==> src/rtl/div_tick_sched.sv <==
// div_tick_sched: divided square wave plus 1-cycle tick at ratio 2^(sel_cur+1); define DIV_TICK_GATE_EN for the tick gate input.
// Latency: all outputs registered; sel_ack follows the sampled request by one cycle.
// Backpressure: while a change is pending (busy) new requests get no ack and must be held.
module div_tick_sched #(
   parameter int WIDTH       = 9,
   parameter int DEFAULT_SEL = 8
) (
   input  logic       clk,
   input  logic       rst,
   input  logic       en,
   input  logic       sel_req,
   input  logic [3:0] sel_in,
`ifdef DIV_TICK_GATE_EN
   input  logic       gate,
`endif
   output logic       sel_ack,
   output logic       sel_err,
   output logic [3:0] sel_cur,
   output logic       busy,
   output logic       tick,
   output logic       sq_out
);

   typedef enum logic [1:0] {IDLE = 2'd0, RUN = 2'd1, PEND = 2'd2} state_t;

   localparam logic [3:0] SEL_MAX = 4'(WIDTH - 1);
   localparam logic [3:0] SEL_RST = 4'(DEFAULT_SEL);

   state_t           state_q, state_d;
   logic [WIDTH-1:0] cnt_q, cnt_d;
   logic [WIDTH-1:0] tc_mask;
   logic [3:0]       sel_cur_q, sel_cur_d;
   logic [3:0]       pend_sel_q, pend_sel_d;
   logic [3:0]       req_sel;
   logic             ack_q, ack_d;
   logic             err_q, err_d;
   logic             busy_q, busy_d;
   logic             tick_q, tick_d;
   logic             sq_q, sq_d;
   logic             req_take, req_oor, tc;

   // The ack cycle itself is excluded so a requester dropping sel_req on ack is not sampled twice.
   assign req_take = sel_req && (state_q != PEND) && !ack_q;
   assign req_oor  = (int'(sel_in) >= WIDTH);
   assign req_sel  = req_oor ? SEL_MAX : sel_in;
   assign tc_mask  = ~({WIDTH{1'b1}} << (sel_cur_q + 4'd1));
   assign tc       = ((cnt_q & tc_mask) == tc_mask);

   always_comb begin
      state_d    = state_q;
      cnt_d      = cnt_q;
      sel_cur_d  = sel_cur_q;
      pend_sel_d = pend_sel_q;
      ack_d      = 1'b0;
      err_d      = 1'b0;
      tick_d     = 1'b0;
      sq_d       = 1'b0;

      if (req_take) begin
         ack_d = 1'b1;
         err_d = req_oor;
      end

      if (!en) begin
         state_d = IDLE;
         cnt_d   = '0;
         if (state_q == PEND) sel_cur_d = pend_sel_q;
         if (req_take)        sel_cur_d = req_sel;
      end else begin
         case (state_q)
            IDLE: begin
               state_d = RUN;
               cnt_d   = '0;
               if (req_take) sel_cur_d = req_sel;
            end
            RUN: begin
               cnt_d  = cnt_q + WIDTH'(1);
               tick_d = tc;
               sq_d   = cnt_q[sel_cur_q];
               if (req_take && (req_sel != sel_cur_q)) begin
                  pend_sel_d = req_sel;
                  state_d    = PEND;
               end
            end
            PEND: begin
               tick_d = tc;
               sq_d   = cnt_q[sel_cur_q];
               // Switch only at the old period's terminal count; its tick still goes out.
               if (tc) begin
                  sel_cur_d = pend_sel_q;
                  cnt_d     = '0;
                  state_d   = RUN;
               end else begin
                  cnt_d = cnt_q + WIDTH'(1);
               end
            end
            default: state_d = IDLE;
         endcase
      end

`ifdef DIV_TICK_GATE_EN
      if (gate) tick_d = 1'b0;
`endif
      busy_d = (state_d == PEND);
   end

   always_ff @(posedge clk or posedge rst) begin
      if (rst) begin
         state_q    <= IDLE;
         cnt_q      <= '0;
         sel_cur_q  <= SEL_RST;
         pend_sel_q <= SEL_RST;
         ack_q      <= 1'b0;
         err_q      <= 1'b0;
         busy_q     <= 1'b0;
         tick_q     <= 1'b0;
         sq_q       <= 1'b0;
      end else begin
         state_q    <= state_d;
         cnt_q      <= cnt_d;
         sel_cur_q  <= sel_cur_d;
         pend_sel_q <= pend_sel_d;
         ack_q      <= ack_d;
         err_q      <= err_d;
         busy_q     <= busy_d;
         tick_q     <= tick_d;
         sq_q       <= sq_d;
      end
   end

   assign sel_ack = ack_q;
   assign sel_err = err_q;
   assign sel_cur = sel_cur_q;
   assign busy    = busy_q;
   assign tick    = tick_q;
   assign sq_out  = sq_q;

endmodule

==> config.mk <==
export PLATFORM = ihp-sg13g2
export DESIGN_NAME = div_tick_sched
export DESIGN_NICKNAME = d
export VERILOG_FILES = /design/src/rtl/div_tick_sched.sv
export SDC_FILE = /design/constraint.sdc
export NUM_CORES = 1
export LEC_CHECK = 0
export BUFFER_PORTS_ARGS = -buffer_cell sg13g2_buf_4
export CORE_UTILIZATION = 31
export DETAILED_ROUTE_END_ITERATION = 8
export PLACE_DENSITY = 0.51
export SLEW_MARGIN = 20
export SYNTH_ARGS = -nofsm -noshare
export SYNTH_HDL_FRONTEND = slang
export SYNTH_SLANG_ARGS = --single-unit
==> constraint.sdc <==
create_clock -name clk -period 2.55 [get_ports clk]
set_input_delay 0.51 -clock clk [delete_from_list [all_inputs] [get_ports clk]]
set_output_delay 0.51 -clock clk [all_outputs]
set_load 0.005 [all_outputs]
* After elaboration in Yosys (flattened, before gate mapping) *
Index checks and enable logic that the tools add are counted.

operators by class
  shift-type cells = 1
  $add $sub $neg = 2
  multiplexer cells = 22
  reduce and logical (&&, ||, !) cells = 9
  $lt $le $gt $ge = 2
  equality and inequality tests = 10
  bitwise operators = 2

operator list
  cell                                                                  number
  9-bit case mux with 3 select lines                                    1
  4-bit two-way mux                                                     6
  9-bit two-way mux                                                     2
  9-bit by 1-bit adder with 9-bit output, second input constant         1
  9-bit AND                                                             1
  9-bit == test                                                         1
  9-bit inverter                                                        1
  9-bit by 4-bit left shift with 9-bit output, first input constant     1
  4-bit case mux with 2 select lines                                    1
  1-bit two-way mux                                                     7
  2-bit two-way mux                                                     3
  3-bit != test, second input constant                                  2
  2-bit case mux with 3 select lines                                    1
  4-bit by 5-bit < comparator with 1-bit output, second input constant  1
  4-bit by 1-bit adder with 4-bit output, second input constant         1
  1-bit binary-select mux with 4-bit select                             1
  2-bit == test, second input constant                                  2
  4-bit >= comparator, second input constant                            1
  4-bit by 1-bit != test with 1-bit output, second input constant       1
  4-bit != test                                                         1
  4-bit AND reduction                                                   1
  1-bit logical AND                                                     3
  3-bit by 1-bit != test with 1-bit output, second input constant       1
  3-bit AND reduction                                                   1
  6 further kinds                                                       6

storage, ports and cells
  output and inout bits = 9
  logic and storage cells = 57
  register bits after elaboration = 24

* Logic depth before layout (Yosys ltp) *
Gate-level depths: netlist (run 1).

  depth in word-level cells = 9
  depth in mapped cells = 8
  gate-level depth less buffers = 5

* Worst setup path before layout (run 1) *
OpenSTA, ideal clock, no wires.

  path type = input port to flip-flop
  from = input sel_req
  to = register pend_sel_q[3]
  data required time = 2.428 ns
  arrival = 1.191 ns
  library setup time = 0.122 ns
  stages = 5
  path buffers = 0
  slack = 1.237 ns
  cells stage by stage = nor2b_1 > nand2_1 > or2_1 > a21oi_1 > mux2_1

between the ends
  word-level cells in the longest chain between the ends = 4

RTL lines
  element                               line  RTL
  start, declared                       11    input logic sel_req,
  1-bit logical AND (2 in a row)        43    assign req_take = sel_req && (state_q != PEND) && !ack_q;
  1-bit logical AND                     80    if (req_take && (req_sel != sel_cur_q)) begin
  3-bit AND reduction (no source line)  -
  end signal, assigned                  122   pend_sel_q <= pend_sel_d;
  end, declared                         33    logic [3:0] pend_sel_q, pend_sel_d;

Every way passes these cells.
A chain may end at the register's enable or synchronous reset.

* Final worst setup path (run 1) *
  from = register cnt_q[1]
  to = register sel_cur_q[1] (netlist: sel_cur[1])

between the ends
  word-level cells in the longest chain between the ends = 4

RTL lines
  element                               line  RTL
  start, declared                       30    logic [WIDTH-1:0] cnt_q, cnt_d;
  start signal, assigned                120   cnt_q <= cnt_d;
  9-bit AND                             47    assign tc = ((cnt_q & tc_mask) == tc_mask);
  9-bit == test                         47
  3-bit != test (no source line)        -
  4-bit AND reduction (no source line)  -
  end signal, assigned                  121   sel_cur_q <= sel_cur_d;
  end, declared                         32    logic [3:0] sel_cur_q, sel_cur_d;

Every way passes these cells.

==> results of run 1 <==
synthesized netlist by cell type, types with 3 or more instances:
library cell	number	area, µm²
nor2b_1	8	72.58
mux2_1	7	127.0
o21ai_1	13	117.9
nand3_1	7	63.50
nor2_1	16	116.1
nand2b_1	6	54.43
a22oi_1	3	32.55
xor2_1	4	58.06
a21oi_1	7	63.50
nor3_1	7	63.50
dfrbpq_1	23	1127
inv_1	8	43.55
and2_1	5	45.36
and4_1	6	87.09
nand2_1	15	108.9
nand4_1	6	65.32
a221oi_1	5	72.58
xnor2_1	4	58.06
and3_1	5	63.50
cells by family (layout without fill, tap and decap cells):
logic type / count (synthesis) / count (layout) / share of synthesized area [%]
AND/OR/NAND/NOR: 90 / 90 / 29.64
AO/OA/AOI/OAI: 31 / 31 / 11.54
flip-flops: 23 / 23 / 39.83
XOR/XNOR: 8 / 8 / 4.105
multiplexers: 9 / 9 / 7.184
buffers and inverters: 16 / 40 / 7.698
where the power goes:
group	switching [mW]	total (mW)	internal, mW
Combinational	0.124	0.244	0.120
Sequential	0.0327	0.583	0.550
Clock	0.0805	0.154	0.0735
Total	0.237	0.982	0.744
flip-flops by register name, summed over array words and instances, names as in the netlist:
signal	flops
tick	1
sel_ack	1
sel_cur	4
cnt_q	9
pend_sel_q	4
sel_err	1
sq_out	1
state_q	2
cell type report:
class	count	area, µm²	share of cell area (%)
inverter	10	61.69	2.029
timing repair buffer	24	290.3	9.547
sequential	23	1127	37.05
multi-input combinational	138	1484	48.81
clock buffer	5	72.58	2.387
clock inverter	1	5.443	0.1790
worst max path at each step:
stage,startpoint,slack [ps],to
final,cnt_q[1],920,sel_cur[1]
after global routing,cnt_q[1],680,sel_cur[1]
after CTS,cnt_q[1],930,sel_cur[1]
after detailed placement,cnt_q[1],960,sel_cur[1]
after global placement,cnt_q[1],960,sel_cur[1]
after floorplan,sel_req,1240,pend_sel_q[3]
routing by layer:
metal | wire length (µm) | up-vias | track usage, % | part of all wire (%)
Metal1 | - | 701 | - | -
Metal2 | 3095 | 633 | 12.36 | 56
Metal3 | 2296 | 23 | 6.976 | 41
Metal4 | 150 | 0 | 0.02740 | 2.7
Metal5 | 0 | - | 0 | 0
==> flow_summary.json, run 1 <==
{
  "max_cap_viol_count": 0,
  "wire_per_inst_um": 27.57,
  "critical_path.reg2reg.startpoint": "cnt_q[1]",
  "number_of_distinct_library_cells_after_synthesis": 33,
  "synth-seq-area-share_pct": 39.83,
  "routed_wl_um": 5542,
  "most-common-layout-cells": "23 x dfrbpq_1, 21 x buf_4, 16 x nor2_1, 15 x nand2_1, 13 x o21ai_1",
  "critPathRequiredTime_ps": 2600,
  "final_util_pct": 35.27,
  "drcViolationCount": 0,
  "grt_overflow_total": 0,
  "worstSetupEndpointType": "register",
  "most_common_library_cell_in_the_layout_ignoring_fill_and_taps": "dfrbpq_1",
  "final_net_count": 210,
  "ys.flop_type": "dfrbpq_1",
  "whs_endpoint": "pend_sel_q[3]",
  "cts_resized": 0,
  "cp.arrival_ps": 1680,
  "worst-setup-path-type": "reg2reg",
  "vdd_ir_drop_max_uv": 4204,
  "max_slew.worst_pin.slew_ps": 455.1,
  "status": "finished clean",
  "taps": 0,
  "synth_nets": 185,
  "initial_utilization_pct": 32.81,
  "design.die.area_um2": 17040,
  "n_fill_cell": 568,
  "worstReg2RegEnd": "sel_cur[1]",
  "crit_fanout": 8,
  "finalCriticalPeriod_ps": 1635,
  "detailedRoute.firstPassIterationCount": 4,
  "finClkSkew_ps": 5.709,
  "grt_setup_unrepaired": "no",
  "drt_iter0_drc": 56,
  "htree_levels": 2,
  "fin_total_pwr_mw": 0.9816,
  "final_min_period_over_clock_period_pct": 64.11,
  "global_route_wire_length_before_repair_um": 9079,
  "hold_slack_ps": 328.3,
  "dpl_cell_area_um2": 2963,
  "clockRootBuffer": "buf_4",
  "cell_family_with_most_cp_delay": "compound AO/OA/AOI/OAI gates",
  "synthesis.area_um2": 2829,
  "layout.cell_area.non_filler_um2": 3041,
  "vias": 1357,
  "worst_hold_path_type": "reg2reg",
  "postSynthRegisterBits": 23,
  "fmax_mhz": 611.7,
  "gp_routability_congestion": 0.4871,
  "critical-path-slowest-cell": "a221oi_1",
  "cts-buffers-inserted": 5,
  "io_pins": 17,
  "timing.critical_path.buf_inv": 0,
  "preCtsSetupSlack_ps": 962.1,
  "fanout_violations": 0,
  "setup_tns_ps": 0,
  "crit_top_cell": "a221oi_1",
  "synthesis.instances": 177,
  "dieWidth_um": 130.5,
  "postRouteAntennaNets": 0,
  "max-clock-path-buffers": 2,
  "postSynthAreaPerCell_um2": 15.98,
  "worst_slack_ps": 915.1,
  "final_layout_size_suffix_gt1_share_pct": 13.93,
  "maximum_number_of_pins_on_one_net_before_global_route_repair": 9,
  "hold_start": "pend_sel_q[3]",
  "placed_cells_incl_taps": 195,
  "syn2layout_area_growth_pct": 7.505,
  "numPortBuffers": 16,
  "maxSlewHeadroom_pct": 81.85,
  "final_cells": 201,
  "crit_path_cell_trace": "and2_2 -> a22oi_1 -> a221oi_1 -> nand4_1 -> a221oi_1",
  "cts_post_setup_buffers_inserted": 0,
  "worstSetupStartpointType": "register",
  "cts.clk_slew.worst_paths_ps": 40,
  "global_route.usage.total_pct": 4.666,
  "hold_viol": 0,
  "worst_hold_path.num_cells": 1,
  "core-area_um2": 8622,
  "setup_violations": 0,
  "via_count_of_the_first_global_routing_pass": 1413,
  "clock_latency_of_the_later_clocked_register_in_the_worst_skew_pair_ps": 200,
  "place.detailed.hpwl_um": 4417,
  "tritoncts_num_sinks": 23,
  "placement_rows": 24,
  "die_h_um": 130.5,
  "worst-path-stages": 5,
  "initial_antenna_violation_count": 0,
  "tritoncts": "built",
  "vias_per_cell": 6.751,
  "report.final.slew_viol_count": 0,
  "power_density_nw_per_um2": 322.8,
  "synth-warning-count": 1,
  "hold_buffers": 0,
  "r2r.worst_path.cells": 5,
  "reg2reg_setup_slack_ps": 920,
  "p_leak_nw": 358.7,
  "cpPeakStageDelay_ps": 410,
  "insertedDiodeCount": 0
}
No activity file was read; power rests on OpenSTA's default activity.
==> run 2: changes to the inputs <==
--- a/config.mk
+++ b/config.mk
@@ -5,10 +5,11 @@
 export SDC_FILE = /design/constraint.sdc
 export NUM_CORES = 1
 export LEC_CHECK = 0
+export ABC_AREA = 1
 export BUFFER_PORTS_ARGS = -buffer_cell sg13g2_buf_4
 export CORE_UTILIZATION = 31
 export DETAILED_ROUTE_END_ITERATION = 8
-export PLACE_DENSITY = 0.51
+export PLACE_DENSITY = 0.52
 export SLEW_MARGIN = 20
 export SYNTH_ARGS = -nofsm -noshare
 export SYNTH_HDL_FRONTEND = slang
==> constraint.sdc (replaced) <==
create_clock -name clk -period 1.56 [get_ports clk]
set_input_delay 0.312 -clock clk [delete_from_list [all_inputs] [get_ports clk]]
set_output_delay 0.312 -clock clk [all_outputs]
set_load 0.005 [all_outputs]
==> run 2 against run 1 <==
- worst hold slack worse by 49 ps
- combinational power up 39%
- core utilization up 1.7 points
- highest routed layer is now Metal5
- maximum frequency up 25%
- final area down 12%
- global-route usage down 0.46 points
- worst setup slack worse by 660 ps
- area after synthesis down 16%
- largest power group unchanged
- critical endpoint is now cnt_q[6]
==> flow_summary.json, run 2 <==
{
  "status": "finished clean",
  "critPathRequiredTime_ps": 1610,
  "vias_per_cell": 5.680,
  "netlist_top_cells_count": "31 x nand2_1, 28 x nor2_1, 23 x dfrbpq_1",
  "timing.critical_path.buf_inv": 2,
  "numPortBuffers": 16,
  "final_util_pct": 36.94,
  "post-synth-top-count-cell": "nand2_1",
  "grt_overflow_total": 0,
  "cell_family_with_most_cp_delay": "simple AND/OR/NAND/NOR gates",
  "synthesis.instances": 170,
  "io_pins": 17,
  "synth_top_area_share_pct": 47.41,
  "hold_viol": 0,
  "global_route_wire_length_before_repair_um": 7041,
  "drt_iter0_drc": 58,
  "taps": 0,
  "drcViolationCount": 0,
  "gp_routability_congestion": 0.4599,
  "finalCriticalPeriod_ps": 1304,
  "design.die.area_um2": 15020,
  "place.detailed.hpwl_um": 3268,
  "clockRootBuffer": "buf_4",
  "maximum_number_of_pins_on_one_net_before_global_route_repair": 9,
  "max_slew.worst_pin.slew_ps": 292.8,
  "registers.top_by_ff_count": "cnt_q",
  "metal3WireLength_um": 1845,
  "final_layout_size_suffix_gt1_share_pct": 17.53,
  "critical-path-slowest-cell": "dfrbpq_1",
  "dieWidth_um": 122.6,
  "syn2layout_area_growth_pct": 12.29,
  "netlist_top_cells_area": "dfrbpq_1 47%, nand2_1 9.5%, nor2_1 8.5%, inv_1 3.9%, a21oi_1 3.8%",
  "cts-buffers-inserted": 5,
  "initial_antenna_violation_count": 0,
  "die_h_um": 122.6,
  "fanout_violations": 0,
  "fmax_mhz": 766.7,
  "synth_nets": 178,
  "via_count_of_the_first_global_routing_pass": 1161,
  "setup_tns_ps": 0,
  "cpPeakStageDelay_ps": 250,
  "final_net_count": 203,
  "placed_cells_incl_taps": 188,
  "most-common-layout-cells": "31 x nand2_1, 28 x nor2_1, 23 x dfrbpq_1, 21 x buf_4, 18 x inv_1",
  "crit_path_cell_trace": "buf_1 -> nor2_1 -> nor2_1 -> o21ai_1 -> nand2_2 -> nand2_2 -> nand2_2 -> nand2_2 -> buf_1 -> nor3_1",
  "cp.arrival_ps": 1360,
  "placement_rows": 22,
  "tritoncts": "built",
  "maxSlewHeadroom_pct": 88.32,
  "vdd_ir_drop_max_uv": 3542,
  "wire_per_inst_um": 21.40,
  "detailedRoute.firstPassIterationCount": 4,
  "vias": 1102,
  "layout.area.seq_um2": 1127,
  "final_min_period_over_clock_period_pct": 83.60,
  "area_of_the_multi_input_gates_um2": 1089,
  "clock_latency_of_the_later_clocked_register_in_the_worst_skew_pair_ps": 200,
  "final_cells": 194,
  "crit_fanout": 8,
  "power_density_nw_per_um2": 592.4,
  "wl_metal2_um": 2223,
  "core-area_um2": 7225,
  "crit_top_cell": "nand2_2",
  "worst_hold_path_type": "in2reg",
  "synth-seq-area-share_pct": 47.41,
  "cts_post_setup_buffers_inserted": 0,
  "initial_utilization_pct": 32.90,
  "postRouteAntennaNets": 0,
  "insertedDiodeCount": 0,
  "dr_wl_metal4_um": 55,
  "most_common_library_cell_in_the_layout_ignoring_fill_and_taps": "nand2_1",
  "routed_wl_um": 4152,
  "max-clock-path-buffers": 2,
  "htree_levels": 2,
  "cts_resized": 0,
  "worst-setup-path-type": "reg2reg",
  "postSynthAreaPerCell_um2": 13.98,
  "synthDominantAreaCellType": "dfrbpq_1",
  "hold_buffers": 0,
  "setup_violations": 0,
  "worstSetupEndpointType": "register",
  "max_cap_viol_count": 0,
  "number_of_distinct_library_cells_after_synthesis": 22,
  "n_fill_cell": 476,
  "p_leak_nw": 293.6,
  "postSynthRegisterBits": 23,
  "synthesis.area_um2": 2377,
  "ys.flop_type": "dfrbpq_1",
  "cts.clk_slew.worst_paths_ps": 50,
  "finClkSkew_ps": 5.167,
  "report.final.slew_viol_count": 0,
  "worstSetupStartpointType": "register",
  "largest_reg_flops": 9,
  "tritoncts_num_sinks": 23,
  "global_route.usage.total_pct": 4.211,
  "synth-warning-count": 1,
  "grt_setup_unrepaired": "no"
}
==> run 2: changes by cell type after synthesis, moves of 6 or more <==
cell,delta
nor2b_1,-6
nor2_1,+12
nand2_1,+16
mux2_1,-7
nand2_2,+6
inv_1,+9
and4_1,-6
==> run 2: per-stage QoR <==
| stage | area [µm²] | total power [mW] | hold WS, ps | setup slack [ps] |
|---|---|---|---|---|
| after floorplan | 2377 | 1.232 | 268.8 | 456.8 |
| after global placement | 2591 | 1.348 | 282.2 | 230.2 |
| after detailed placement | 2591 | 1.345 | 284.3 | 241.3 |
| after CTS | 2669 | 1.596 | 274.5 | 222.0 |
| after global routing | 2669 | 1.677 | 268.4 | 75.51 |
| final | 2669 | 1.581 | 278.9 | 255.8 |
==> run 2: path summary, 6_finish.rpt <==
path / startpoint / end / slack [ps] / cells past startpoint
setup / recovery: sel_cur[0] / cnt_q[6] / 260 / 10
hold / removal: sel_in[3] / pend_sel_q[3] / 280 / 2
setup reg to reg: sel_cur[0] / cnt_q[6] / 260 / 10
hold reg to reg: pend_sel_q[3] / pend_sel_q[3] / 300 / 2
max in group asynchronous: rst / state_q[1] / 800 / 3
min in group asynchronous: rst / sel_cur[2] / 450 / 2
==> run 2: final cells by class <==
class,count,share of cell area [%]
Clock buffer,5,2.719
Clock inverter,1,0.2039
Sequential cell,23,42.22
Timing Repair Buffer,21,10.06
Inverter,19,4.011
Multi-Input combinational cell,125,40.79
==> run 2: metal layers <==
layer,vias up,share of wire [%],track usage [%]
Metal2,478,54,10.41
Metal5,-,0.63,0
Metal4,4,1.3,0
Metal1,608,-,-
Metal3,12,44,6.865
==> run 2: logic make-up (layout without fill, tap and decap cells) <==
family	after synthesis	after routing	share of synthesized area, %
compound gates	21	21	8.090
xor+xnor	5	5	3.053
buf+inv	22	46	6.794
flops	23	23	47.41
simple gates	99	99	34.66
==> run 2: power breakdown <==
group	internal [mW]	switching, mW
Sequential	0.927	0.0657
Clock	0.120	0.130
Combinational	0.149	0.189
Total	1.20	0.385
==> run 2: worst reg2reg max path, delay by kind of cell, from the launching register on <==
kind / cells / stage delay, ps
AND/OR/NAND/NOR: 7 / 520
AO/OA/AOI/OAI: 1 / 70
buffers and inverters: 2 / 340
flip-flops: 1 / 250
==> run 3: changes to the inputs <==
==> constraint.sdc (replaced) <==
create_clock -name clk -period 1.3 [get_ports clk]
set_input_delay 0.26 -clock clk [delete_from_list [all_inputs] [get_ports clk]]
set_output_delay 0.26 -clock clk [all_outputs]
set_load 0.005 [all_outputs]
==> run 3 against run 2 <==
- final area is 2.7% higher
- clock power rose by 18%
- core utilization grew 0.98 points
- global-route usage decreased by 0.11 points
- critical endpoint is now cnt_q[7]
- highest routed layer is now Metal4
==> flow_summary.json, run 3 (synthesized netlist as in run 2, its figures left out) <==
{
  "design.die.area_um2": 15020,
  "cp.arrival_ps": 1260,
  "clkPwrFrac_pct": 15.4,
  "fin_total_pwr_mw": 1.915,
  "fmax_mhz": 834.2,
  "setup_tns_ps": 0,
  "largest_reg_flops": 9,
  "finalCriticalPeriod_ps": 1199,
  "critPathRequiredTime_ps": 1360,
  "crit_fanout": 8,
  "postRouteAntennaNets": 0,
  "max_slew.worst_pin.slew_ps": 293.0,
  "cts_resized": 0,
  "drt_iter0_drc": 47,
  "global_route.usage.total_pct": 4.099,
  "power_density_nw_per_um2": 699.0,
  "finClkSkew_ps": 2.181,
  "vdd_ir_drop_max_uv": 5414,
  "io_pins": 17,
  "setup_violations": 0,
  "power.internal_mw": 1.454,
  "hold_buffers": 0,
  "max-clock-path-buffers": 2,
  "worst-setup-path-type": "reg2reg",
  "gp_routability_congestion": 0.4687,
  "syn2layout_area_growth_pct": 15.27,
  "drcViolationCount": 0,
  "vias": 1169,
  "clockRootBuffer": "buf_4",
  "cts.clk_slew.worst_paths_ps": 40,
  "routed_wl_um": 4148,
  "grt_setup_unrepaired": "no",
  "most-common-layout-cells": "30 x nand2_1, 28 x nor2_1, 22 x buf_4, 22 x dfrbpq_1, 18 x inv_1",
  "maxSlewHeadroom_pct": 88.32,
  "insertedDiodeCount": 0,
  "taps": 0,
  "p_leak_nw": 287.7,
  "worst_hold_path_type": "in2reg",
  "report.final.slew_viol_count": 0,
  "final_layout_size_suffix_gt1_share_pct": 18.32,
  "place.detailed.hpwl_um": 3332,
  "final_net_count": 211,
  "placement_rows": 22,
  "vias_per_cell": 5.787,
  "grt_overflow_total": 0,
  "layout.cell_area.non_filler_um2": 2740,
  "wire_per_inst_um": 20.53,
  "dpl_cell_area_um2": 2656,
  "core-area_um2": 7225,
  "comb_power_share_pct": 23.3,
  "cts-buffers-inserted": 5,
  "most_common_library_cell_in_the_layout_ignoring_fill_and_taps": "nand2_1",
  "power.switching_mw": 0.4614,
  "worstSetupEndpointType": "register",
  "worstSetupStartpointType": "register",
  "via_count_of_the_first_global_routing_pass": 1170,
  "final_min_period_over_clock_period_pct": 92.21,
  "global_route_wire_length_before_repair_um": 7012,
  "dieWidth_um": 122.6,
  "initial_antenna_violation_count": 0,
  "fanout_violations": 0,
  "detailedRoute.firstPassIterationCount": 4,
  "max_cap_viol_count": 0,
  "initial_utilization_pct": 32.90,
  "status": "finished clean",
  "numPortBuffers": 16,
  "tritoncts": "built",
  "hold_viol": 0,
  "cts_post_setup_buffers_inserted": 0,
  "power.share.switching_pct": 24.09,
  "power_frac_seq_pct": 61.4,
  "maximum_number_of_pins_on_one_net_before_global_route_repair": 9,
  "htree_levels": 2,
  "tritoncts_num_sinks": 23,
  "die_h_um": 122.6,
  "clock_latency_of_the_later_clocked_register_in_the_worst_skew_pair_ps": 190,
  "registers.top_by_ff_count": "cnt_q"
}
[run 3: final timing paths]
kind / from / to / slack (ps) / depth (start not counted)
worst max-delay path: sel_cur[0] / cnt_q[7] / 100 / 10
worst min-delay path: sel_in[3] / pend_sel_q[3] / 240 / 2
worst max register to register: sel_cur[0] / cnt_q[7] / 100 / 10
worst min register to register: pend_sel_q[1] / pend_sel_q[1] / 290 / 2
max in group asynchronous: rst / tick / 570 / 3
min in group asynchronous: rst / sel_ack / 430 / 2
[run 3: stage by stage]
step	util, %	hold WS [ps]	instances	worst slack [ps]
after floorplan	-	268.8	170	217.4
after global placement	36.77	283.7	196	81.82
after detailed placement	36.77	284.2	196	26.72
after CTS	37.85	240.2	202	75.81
after global routing	37.92	239.1	202	4.317
final	37.92	243.2	202	101.3
[run 3: power by group through the flow]
stage          registers [mW]  logic (mW)  clock network, mW
3_5_place_dp             1.18       0.447                  0
3_3_place_gp             1.18       0.442                  0
5_1_grt                  1.19       0.506              0.335
2_1_floorplan            1.18       0.302                  0
4_1_cts                  1.17       0.450              0.307
6_report                 1.18       0.445              0.295
[run 3: routing by layer]
metal,vias to the layer above,track usage (%),routed length (µm)
Metal5,-,0,0
Metal4,0,0,105
Metal3,21,6.611,1901
Metal2,521,10.23,2142
Metal1,627,-,-
[run 3: critical path, stage by stage, from the launching register on]
cell and delay [ps]:
dfrbpq_2 210, inv_2 70, nand2_1 90, a21oi_1 110, o21ai_1 100, nand2_2 60, nand2_2 50, nand2_2 40
nand2_2 100, buf_4 130, nor3_1 90
[run 3: cell type report]
class | instances | area, µm²
fill | 478 | 4485
clock inverter | 1 | 5.443
clock buffer | 5 | 72.58
timing repair buffer | 29 | 333.9
multi-input combinational | 125 | 1092
sequential | 23 | 1129
inverter | 19 | 107.1
